===== config.mk =====
export PLATFORM = ihp-sg13g2
export DESIGN_NAME = serial_adder
export DESIGN_NICKNAME = d
export VERILOG_FILES = /design/src/rtl/serial_adder_pkg.sv /design/src/rtl/serial_adder_full_adder.sv /design/src/rtl/serial_adder.sv
export SDC_FILE = /design/constraint.sdc
export NUM_CORES = 1
export LEC_CHECK = 0
export BUFFER_PORTS_ARGS = -buffer_cell sg13g2_buf_1
export CORE_ASPECT_RATIO = 0.75
export CORE_MARGIN = 22
export CORE_UTILIZATION = 50
export CTS_CLUSTER_DIAMETER = 80
export CTS_CLUSTER_SIZE = 8
export DETAILED_ROUTE_END_ITERATION = 7
export GPL_TIMING_DRIVEN = 0
export PLACE_DENSITY_LB_ADDON = 0.1
export SLEW_MARGIN = 10
export SYNTH_ARGS = -nofsm -noshare
export SYNTH_HDL_FRONTEND = slang
export SYNTH_SLANG_ARGS = --single-unit
export TNS_END_PERCENT = 50

===== constraint.sdc =====
create_clock -name clk -period 1.15 [get_ports clk]
set_clock_uncertainty 0.2 [all_clocks]
set_input_delay 0.2875 -clock clk [delete_from_list [all_inputs] [get_ports clk]]
set_output_delay 0.2875 -clock clk [all_outputs]
set_load 0.03 [all_outputs]

===== src/rtl/serial_adder_pkg.sv =====
// rtl/serial_adder_pkg.sv - shared state encodings for the serial arithmetic units
package serial_adder_pkg;

    typedef logic [1:0] state_t;

    localparam state_t IDLE = 2'b00;
    localparam state_t BUSY = 2'b01;
    localparam state_t DONE = 2'b10;

endpackage


===== src/rtl/serial_adder_full_adder.sv =====
// rtl/serial_adder_full_adder.sv - single-bit full adder used by the serial datapath
module serial_adder_full_adder (
    input  logic a,
    input  logic b,
    input  logic cin,
    output logic sum,
    output logic cout
);

    assign sum  = a ^ b ^ cin;
    assign cout = (a & b) | (cin & (a ^ b));

endmodule


===== src/rtl/serial_adder.sv =====
// rtl/serial_adder.sv - bit-serial add/subtract, one bit per clock, LSB first
module serial_adder
    import serial_adder_pkg::*;
#(
    parameter int WIDTH = 32
) (
    input  logic             clk,
    input  logic             reset,
    input  logic             start,
    input  logic             sub,
    input  logic [WIDTH-1:0] op_a,
    input  logic [WIDTH-1:0] op_b,
    output logic             busy,
    output logic             done,
    output logic [WIDTH-1:0] result,
    output logic             carry_out,
    output logic             overflow
);

    localparam int CNT_W = $clog2(WIDTH);
    localparam logic [CNT_W-1:0] LAST_BIT = CNT_W'(WIDTH - 1);

    state_t           state;
    state_t           state_next;
    logic [WIDTH-1:0] a_sh;
    logic [WIDTH-1:0] b_sh;
    logic [WIDTH-2:0] sum_sh;
    logic [WIDTH-1:0] sum_next;
    logic             carry;
    logic [CNT_W-1:0] cnt;
    logic             last_bit;
    logic             fa_sum;
    logic             fa_cout;

    serial_adder_full_adder u_fa (
        .a    (a_sh[0]),
        .b    (b_sh[0]),
        .cin  (carry),
        .sum  (fa_sum),
        .cout (fa_cout)
    );

    assign last_bit = (cnt == LAST_BIT);
    assign sum_next = {fa_sum, sum_sh};

    always_ff @(posedge clk) begin
        if (reset) begin
            state <= IDLE;
        end else begin
            state <= state_next;
        end
    end

    always_comb begin
        state_next = state;
        case (state)
            IDLE:    if (start) state_next = BUSY;
            BUSY:    if (last_bit) state_next = DONE;
            DONE:    state_next = IDLE;
            default: state_next = IDLE;
        endcase
    end

    always_comb begin
        busy = (state != IDLE);
        done = (state == DONE);
    end

    // carry still holds the carry into the MSB while the last bit is processed
    always_ff @(posedge clk) begin
        if (reset) begin
            a_sh      <= '0;
            b_sh      <= '0;
            sum_sh    <= '0;
            carry     <= 1'b0;
            cnt       <= '0;
            result    <= '0;
            carry_out <= 1'b0;
            overflow  <= 1'b0;
        end else begin
            case (state)
                IDLE: begin
                    if (start) begin
                        a_sh  <= op_a;
                        b_sh  <= op_b ^ {WIDTH{sub}};
                        carry <= sub;
                        cnt   <= '0;
                    end
                end
                BUSY: begin
                    a_sh   <= a_sh >> 1;
                    b_sh   <= b_sh >> 1;
                    sum_sh <= sum_next[WIDTH-1:1];
                    carry  <= fa_cout;
                    cnt    <= cnt + CNT_W'(1);
                    if (last_bit) begin
                        result    <= sum_next;
                        carry_out <= fa_cout;
                        overflow  <= carry ^ fa_cout;
                    end
                end
                default: ;
            endcase
        end
    end

endmodule


==> results of run 1 <==
-- kinds of logic (layout without fill, tap and decap cells) --
kind of cell,Yosys count,after routing
xor gates and xnor gates,37,37
AOI/OAI and AO/OA,133,133
other,1,137
muxes,31,31
DFF,137,137
and+or+nand+nor,290,290
buffers and inverters,62,348
-- Yosys cell counts (5+ instances only) --
library cell and count:
a21oi_2 30, nor3_1 37, nor2_1 73, xor2_1 32, buf_8 22, o21ai_1 32
nand2_2 59, nand2_1 104, xnor2_1 5, a21oi_1 37, dfrbpq_1 137, mux2_1 31
buf_1 21, a22oi_1 34, buf_2 8
-- state kept, by name (all words and copies together), names as in the netlist --
signal and count:
sum_sh 31, cnt 5, a_sh 32, carry 1, b_sh 32, carry_out 1, state 2, overflow 1
result 32
-- power by group --
group          switching (mW)  total [mW]  internal, mW
sequential             0.0826        6.77          6.69
clock                    1.76        5.91          4.14
combinational           0.564        1.25         0.682
-- worst max-delay path by stage --
stage,startpoint,cells past startpoint,slack (ps),endpoint
6_report,state[0],4,-270,busy
5_1_grt,state[0],4,-320,busy
4_1_cts,state[0],5,-310,done
3_5_place_dp,state[1],9,-510,sum_sh[13]
3_3_place_gp,start,6,-180,b_sh[19]
2_1_floorplan,state[0],7,10,result[10]
-- per-layer routing --
layer   up-vias  track usage [%]
Metal5        -                0
Metal4        0           0.0530
Metal3      121             13.4
Metal2     2659             22.5
Metal1     3143                -
-- layout make-up --
| class | instances | area (sq um) |
|---|---|---|
| Fill cell | 953 | 5560 |
| Inverter | 4 | 21.8 |
| Multi-Input combinational cell | 491 | 5430 |
| Clock buffer | 49 | 1500 |
| Timing Repair Buffer | 236 | 3660 |
| Clock inverter | 9 | 49.0 |
| Tie cell | 137 | 994 |
| Buffer | 50 | 956 |
| Sequential cell | 137 | 6770 |
-- per-stage QoR --
stage / utilization, % / std cells
3_5_place_dp: 59.0 / 976
3_3_place_gp: 57.6 / 928
2_1_floorplan: - / 827
6_report: 77.7 / 1113
4_1_cts: 76.0 / 1109
5_1_grt: 77.7 / 1113
-- what timing repair did --
| action | in CTS | in global routing |
|---|---|---|
| endpoints found under the hold margin | 35 | 4 |
| pin swaps | 37 | 46 |
| setup endpoints to repair | 168 | 171 |
| gates resized for setup | 310 | 87 |
| hold buffers | 34 | 1 |
| setup buffers | 42 | 15 |
-- critical path, cell delays in order, from the launching register on --
cell,delay [ps]
dfrbpq_2,180
buf_8,80
buf_16,70
or2_1,140
buf_8,100
==> reports/metrics.yaml, run 1 <==
wl_metal4_um: 740
io_buffers: 101
yosys_warnings: 1
fin_crit_ps: 1420
final_cell_mix: "tiehi, buf_8, buf_1, dfrbpq_1, nand2_1"
cp-start-kind: "flop"
final_common_cell: "tiehi"
setup-tns-final_ps: -19450
num_vias: 5923
netlist_area_sq_mm: 0.0127
cts_tree: "built"
p_leak_nw: 557
status: "complete, but fails checks"
rr_startpoint: "state[0]"
placed_area_sq_mm: 0.0147
cp.required_ps: 660
ys.flop_type: "dfrbpq_1"
drc_errors: 0
hold_viol: 0
synth-xor-area-share_pct: 4.24
vdd_drop_max_mv: 16.3
clock_path_buffers: 3
wl_metal3_mm: 11.3
synth_compound_area_share_pct: 11.3
yosys.area_share.simple_pct: 19.3
design_area_sq_mm: 0.0194
core_area_sq_mm: 0.0250
synthMuxAreaShare_pct: 4.44
failed_checks: "max-fanout violations, negative setup slack"
drt_first_pass_iters: 4
syn2layout_area_growth_pct: 53.2
worst_slack_ps: -275
ant_nets: 0
avgSynthCellArea_sq_um: 18.3
reg2reg_to: "b_sh[1]"
relSlewSlack_pct: 88.6
rsz0062_at_grt: "yes"
finalMaxSlewViolations: 0
wirelength_mm: 27.3
worstHoldPathCells: 4
ys_ff_latch: 137
initial_utilization_pct: 50.7
dp_slack_ps: -514
crit_fanout: 4
fin_crit_sh_pct: 124
grt_pass1_vias: 6309
synth_cells: 691
antenna_found_initial: 0
place_congestion: 0.512
root_buffer: "buf_8"
wire_per_inst_um: 24.5
numCtsBuffers: 49
num-nets-final: 1174
timing.fmax_mhz: 702
crit_type: "flop to output port"
seq_area_frac_synth_pct: 53.0
grt_overflow: 0
dp_hpwl_mm: 18.7
fin_hold_ws_ps: 19.1
total_power_mw: 13.9
htree_levels: 5
fp.dieW_um: 228
arrival_ps: 940
grt_max_degree: 17
path_clk_slew_ps: 20
synthTopCellsByArea: "dfrbpq_1, nand2_1, nand2_2"
clk_latency_ps: 370
route.layer.metal2.wl_mm: 15.2
hold_class: "input pin to flop"
worstMarginPinSlew_ps: 285
whs_endpoint: "b_sh[28]"
synth_top_area_share_pct: 53.0
row_count: 36
nWellTaps: 0
vias_per_cell: 5.32
die_area_sq_mm: 0.0414
pin_count: 104
rr_worst_depth: 11
track_usage_pct: 8.76
rrSetupSlack_ps: -250
top_layer: "Metal4"
synth_comb_area_leader: "simple AND/OR/NAND/NOR gates"
drive_gt1_share_pct: 36.4
drv_fanout: 1
antenna_cells: 0
maxCapViolations: 0
hold_start: "op_b[28]"
endpoint_kind: "output port"
power.density_mw_per_mm2: 718
synth_cell_type_count: 29
setup_viol: 135
die_h_um: 182
synth_area_leader_cell: "dfrbpq_1"
drt_iter0_drc: 251
clkSinkCount: 137
grt_first_pass_wirelength_mm: 42.3
No activity file was read; power rests on OpenSTA's default activity.
==> run 2, diff against run 1 <==
CORE_UTILIZATION = 35   (was 50)
SKIP_LAST_GASP = 1   (was unset)
==> reports/metrics.yaml, run 2 (synthesis gave the netlist of run 1 again) <==
status: "complete, but fails checks"
failed_checks: "max-fanout violations, negative setup slack"
worstMarginPinSlew_ps: 263
die_h_um: 209
path_clk_slew_ps: 30
power.density_mw_per_mm2: 728
p_sw_mw: 2.33
rsz0062_at_grt: "yes"
die_area_sq_mm: 0.0550
fin_crit_ps: 1440
num_vias: 5574
hold_start: "op_a[9]"
maxCapViolations: 0
place_congestion: 0.503
arrival_ps: 950
slowest_stage: "dfrbpq_2"
drv_fanout: 1
cp-start-kind: "flop"
crit_type: "flop to output port"
dp_hpwl_mm: 18.7
rr_startpoint: "state[0]"
track_usage_pct: 6.27
io_buffers: 101
syn2layout_area_growth_pct: 49.9
ant_nets: 0
numCtsBuffers: 49
initial_utilization_pct: 35.5
antenna_found_initial: 0
placed_area_sq_mm: 0.0147
antenna_cells: 0
root_buffer: "buf_8"
regArea_sq_mm: 0.00671
drt_iter0_drc: 135
startpoint: "state[0]"
grt_pass1_vias: 6156
row_count: 43
vias_per_cell: 4.97
drive_gt1_share_pct: 28.2
endpoint_kind: "output port"
crit_fanout: 4
grt_first_pass_wirelength_mm: 39.5
grt_max_degree: 17
cts_tree: "built"
design_area_sq_mm: 0.0190
finalMaxSlewViolations: 0
fin_crit_sh_pct: 125
grt_overflow: 0
core_area_sq_mm: 0.0357
route.layer.metal2.wl_mm: 13.5
fillers: 1984
clkPwrFrac_pct: 42.7
multi_input_area_sq_mm: 0.00534
p_int_mw: 11.5
setup_viol: 172
drt_first_pass_iters: 4
setup-tns-final_ps: -24130
pwr-share-comb_pct: 8.4
final_cell_mix: "buf_1, tiehi, dfrbpq_1, nand2_2, buf_8"
drc_errors: 0
cp.required_ps: 660
crit_family: "buffers and inverters"
wl_metal3_mm: 12.3
wire_per_inst_um: 23.1
p_sw_share_pct: 16.9
clkSinkCount: 137
relSlewSlack_pct: 89.5
critPathBufInv: 3
clk_latency_ps: 370
max_stage_delay_ps: 190
worst_slack_ps: -288
wl_metal4_um: 51
htree_levels: 5
total_power_mw: 13.8
power_frac_seq_pct: 48.9
final_common_cell: "buf_1"
timing.fmax_mhz: 696
nWellTaps: 0
vdd_drop_max_mv: 12.8
worstPathCellList: "buf_8 -> buf_16 -> or2_1 -> buf_4"
p_leak_nw: 1200
pin_count: 104
hold_viol: 0
hold_class: "input pin to flop"
fp.dieW_um: 264
wirelength_mm: 25.9
num-nets-final: 1183
reg_top3: "a_sh: 32 flops, b_sh: 32 flops, result: 32 flops"
clock_path_buffers: 3
-- run 2: cell count changes in the layout (fill, tap and decap cells not counted), sizes merged --
cell | before | now
dlygate4sd3 | 35 | 50
buf | 300 | 294
-- run 2: final cells by class --
class | count | area share (%)
buffer | 55 | 5.80
clock buffer | 49 | 7.93
clock inverter | 9 | 0.258
inverter | 4 | 0.115
multi-input combinational | 491 | 28.1
sequential | 137 | 35.4
tie | 137 | 5.24
timing repair buffer | 240 | 17.1
-- run 2: path summary, 6_finish.rpt --
check	to	slack, ps	depth (start not counted)
max	busy	-290	4
min	a_sh[9]	10	4
max reg2reg	b_sh[14]	-250	11
min reg2reg	b_sh[5]	80	2
-- run 2: per-layer routing --
layer / vias to the layer above / share of wire, % / track usage [%]
Metal3: 20 / 48 / 11.2
Metal1: 3140 / - / -
Metal2: 2414 / 52 / 14.2
Metal5: - / 0 / 0
Metal4: 0 / 0.20 / 0
-- run 2: timing repair --
action	4_1_cts	5_1_grt
endpoints found under the setup margin	169	172
setup buffers	32	10
pin swaps	23	23
hold endpoints to repair	47	3
gates resized for setup	128	99
hold buffers	47	3
-- run 2: power by group through the flow --
stage / combinational (mW) / clock, mW / sequential (mW)
finish: 1.17 / 5.90 / 6.76
global route: 1.27 / 6.22 / 6.77
CTS: 1.04 / 5.98 / 6.76
detailed placement: 0.781 / 0 / 6.81
global placement: 0.743 / 0 / 6.80
floorplan: 0.560 / 0 / 6.78
-- run 2: through the flow --
step	hold slack, ps	instances	utilization, %	setup slack [ps]
after floorplan	64.1	827	-	9.97
after global placement	70.9	928	40.3	-178
after detailed placement	74.9	976	41.3	-546
after CTS	0.325	1112	51.0	-321
after global routing	1.70	1122	53.2	-341
final	10.7	1122	53.2	-288
-- run 2: tightest hold or removal path: stages --
cell and delay [ps]:
buf_1 50, mux2_1 120, nor2_2 50, nor3_2 30
==> run 3, diff against run 2 <==
BUFFER_PORTS_ARGS = -buffer_cell sg13g2_buf_2   (was -buffer_cell sg13g2_buf_1)
CAP_MARGIN = 5   (was unset)
SYNTH_HIERARCHICAL = 1   (was unset)
==> reports/metrics.yaml, run 3 <==
synth_area_leader_cell: "dfrbpq_1"
root_buffer: "buf_8"
initial_utilization_pct: 35.8
pin_count: 104
netlist_area_sq_mm: 0.0123
nWellTaps: 0
startpoint: "state[0]"
die_h_um: 206
rrSetupSlack_ps: -160
ys.flop_type: "dfrbpq_1"
cp.required_ps: 660
drt_iter0_drc: 221
hold_viol: 0
wire_per_inst_um: 23.7
rsz0062_at_grt: "yes"
synth_top_area_share_pct: 54.7
path_clk_slew_ps: 20
ys_ff_latch: 137
place_congestion: 0.529
clkSinkCount: 137
antenna_found_initial: 0
status: "complete, but fails checks"
worstPathCellList: "buf_1 -> nor2b_2 -> buf_8"
htree_levels: 5
maxCapViolations: 0
wl_metal4_um: 337
vias_per_cell: 5.07
crit_fanout: 5
setup_viol: 168
wl_metal3_mm: 13.3
core_area_sq_mm: 0.0343
num-nets-final: 1217
relSlewSlack_pct: 89.2
slowest_stage: "dfrbpq_2"
dp_slack_ps: -790
fp.dieW_um: 260
grt_first_pass_wirelength_mm: 41.4
worst_slack_ps: -165
timing.fmax_mhz: 760
power.density_mw_per_mm2: 700
reg_top3: "a_sh: 32 flops, b_sh: 32 flops, result: 32 flops"
crit_type: "flop to output port"
design_area_sq_mm: 0.0199
failed_checks: "max-fanout violations, negative setup slack"
arrival_ps: 830
fin_cells: 1156
endpoint_kind: "output port"
placed_area_sq_mm: 0.0146
drv_fanout: 1
ant_nets: 0
route.layer.metal2.wl_mm: 13.8
fin_crit_sh_pct: 114
hold_class: "input pin to flop"
grt_max_degree: 17
fin_crit_ps: 1320
synth_commonest_cells: "dfrbpq_1, nand2_1, a21oi_1"
multi_input_area_sq_mm: 0.00500
yosysMostFrequentCell: "dfrbpq_1"
grt_overflow: 0
synth_cell_type_count: 29
crit_family: "flip-flops"
track_usage_pct: 6.73
setup-tns-final_ps: -14260
regArea_sq_mm: 0.00672
yosys_warnings: 4
synthTopCellsByArea: "dfrbpq_1, a21oi_1, nand2_1"
num_vias: 5864
drt_first_pass_iters: 4
dp_cells: 985
io_buffers: 102
row_count: 42
wirelength_mm: 27.4
clk_latency_ps: 370
seq_area_frac_synth_pct: 54.7
vdd_drop_max_mv: 10.5
dp_hpwl_mm: 19.6
hold_start: "reset"
max_stage_delay_ps: 200
drc_errors: 0
avgSynthCellArea_sq_um: 17.7
synth_cells: 691
cp-start-kind: "flop"
grt_pass1_vias: 6345
fillers: 1755
p_leak_nw: 1100
critPathBufInv: 2
finalMaxSlewViolations: 0
rr_startpoint: "state[0]"
cts_tree: "built"
syn2layout_area_growth_pct: 62.6
numCtsBuffers: 49
final_cell_mix: "tiehi, dfrbpq_1, buf_2, nand2_2, buf_8"
antenna_cells: 0
die_area_sq_mm: 0.0536
total_power_mw: 14.0
drive_gt1_share_pct: 37.5
final_common_cell: "tiehi"
clock_path_buffers: 3
worstMarginPinSlew_ps: 272
[run 3: worst register-to-register path, delay by kind of cell, from the launching register on]
kind	cells	stage delay [ps]
DFF	1	200
buffers and inverters	5	450
and+or+nand+nor	2	180
AOI/OAI and AO/OA	2	150
[run 3: routing by layer]
| layer | part of all wire, % | up-vias | GRT usage (%) |
|---|---|---|---|
| Metal2 | 50 | 2551 | 15.1 |
| Metal4 | 1.2 | 0 | 0 |
| Metal5 | 0 | - | 0 |
| Metal3 | 48 | 60 | 12.1 |
| Metal1 | - | 3253 | - |
[run 3: kinds of logic (layout without fill, tap and decap cells)]
family	after synthesis	count (layout)	synth area share, %
compound gates	225	225	19.3
simple gates	193	193	13.6
flops	137	137	54.7
buf+inv	96	425	7.61
xor+xnor	38	38	4.50
other cells	1	137	0.0592
mux	1	1	0.148
[run 3: cell type report]
cell class | instances | share of cell area (%)
buffer | 53 | 5.93
tie | 137 | 4.99
timing repair buffer | 278 | 21.5
clock buffer | 49 | 7.55
multi-input combinational | 457 | 25.1
clock inverter | 9 | 0.246
sequential | 137 | 33.7
inverter | 36 | 0.983
[run 3: timing repair]
action,CTS,global route
pin swaps,46,49
endpoints found under the hold margin,64,0
setup endpoints to repair,173,173
gates resized for setup,140,169
hold buffers,64,0
setup buffers,33,27
[run 3: final timing paths]
check / endpoint / cells after the start
max reg2reg: a_sh[1] / 9
min: a_sh[8] / 5
min reg2reg: result[25] / 2
max: done / 3
[run 3: power breakdown]
part	switching [mW]	internal (mW)
clock	1.72	4.14
combinational	0.561	0.744
sequential	0.0791	6.71
total	2.37	11.6
[run 3: through the flow]
| stage | hold slack [ps] | util (%) |
|---|---|---|
| 2_1_floorplan | 74.9 | - |
| 3_3_place_gp | 83.2 | 41.4 |
| 3_5_place_dp | 84.1 | 42.6 |
| 4_1_cts | 12.3 | 54.3 |
| 5_1_grt | 42.3 | 58.1 |
| 6_report | 60.3 | 58.1 |
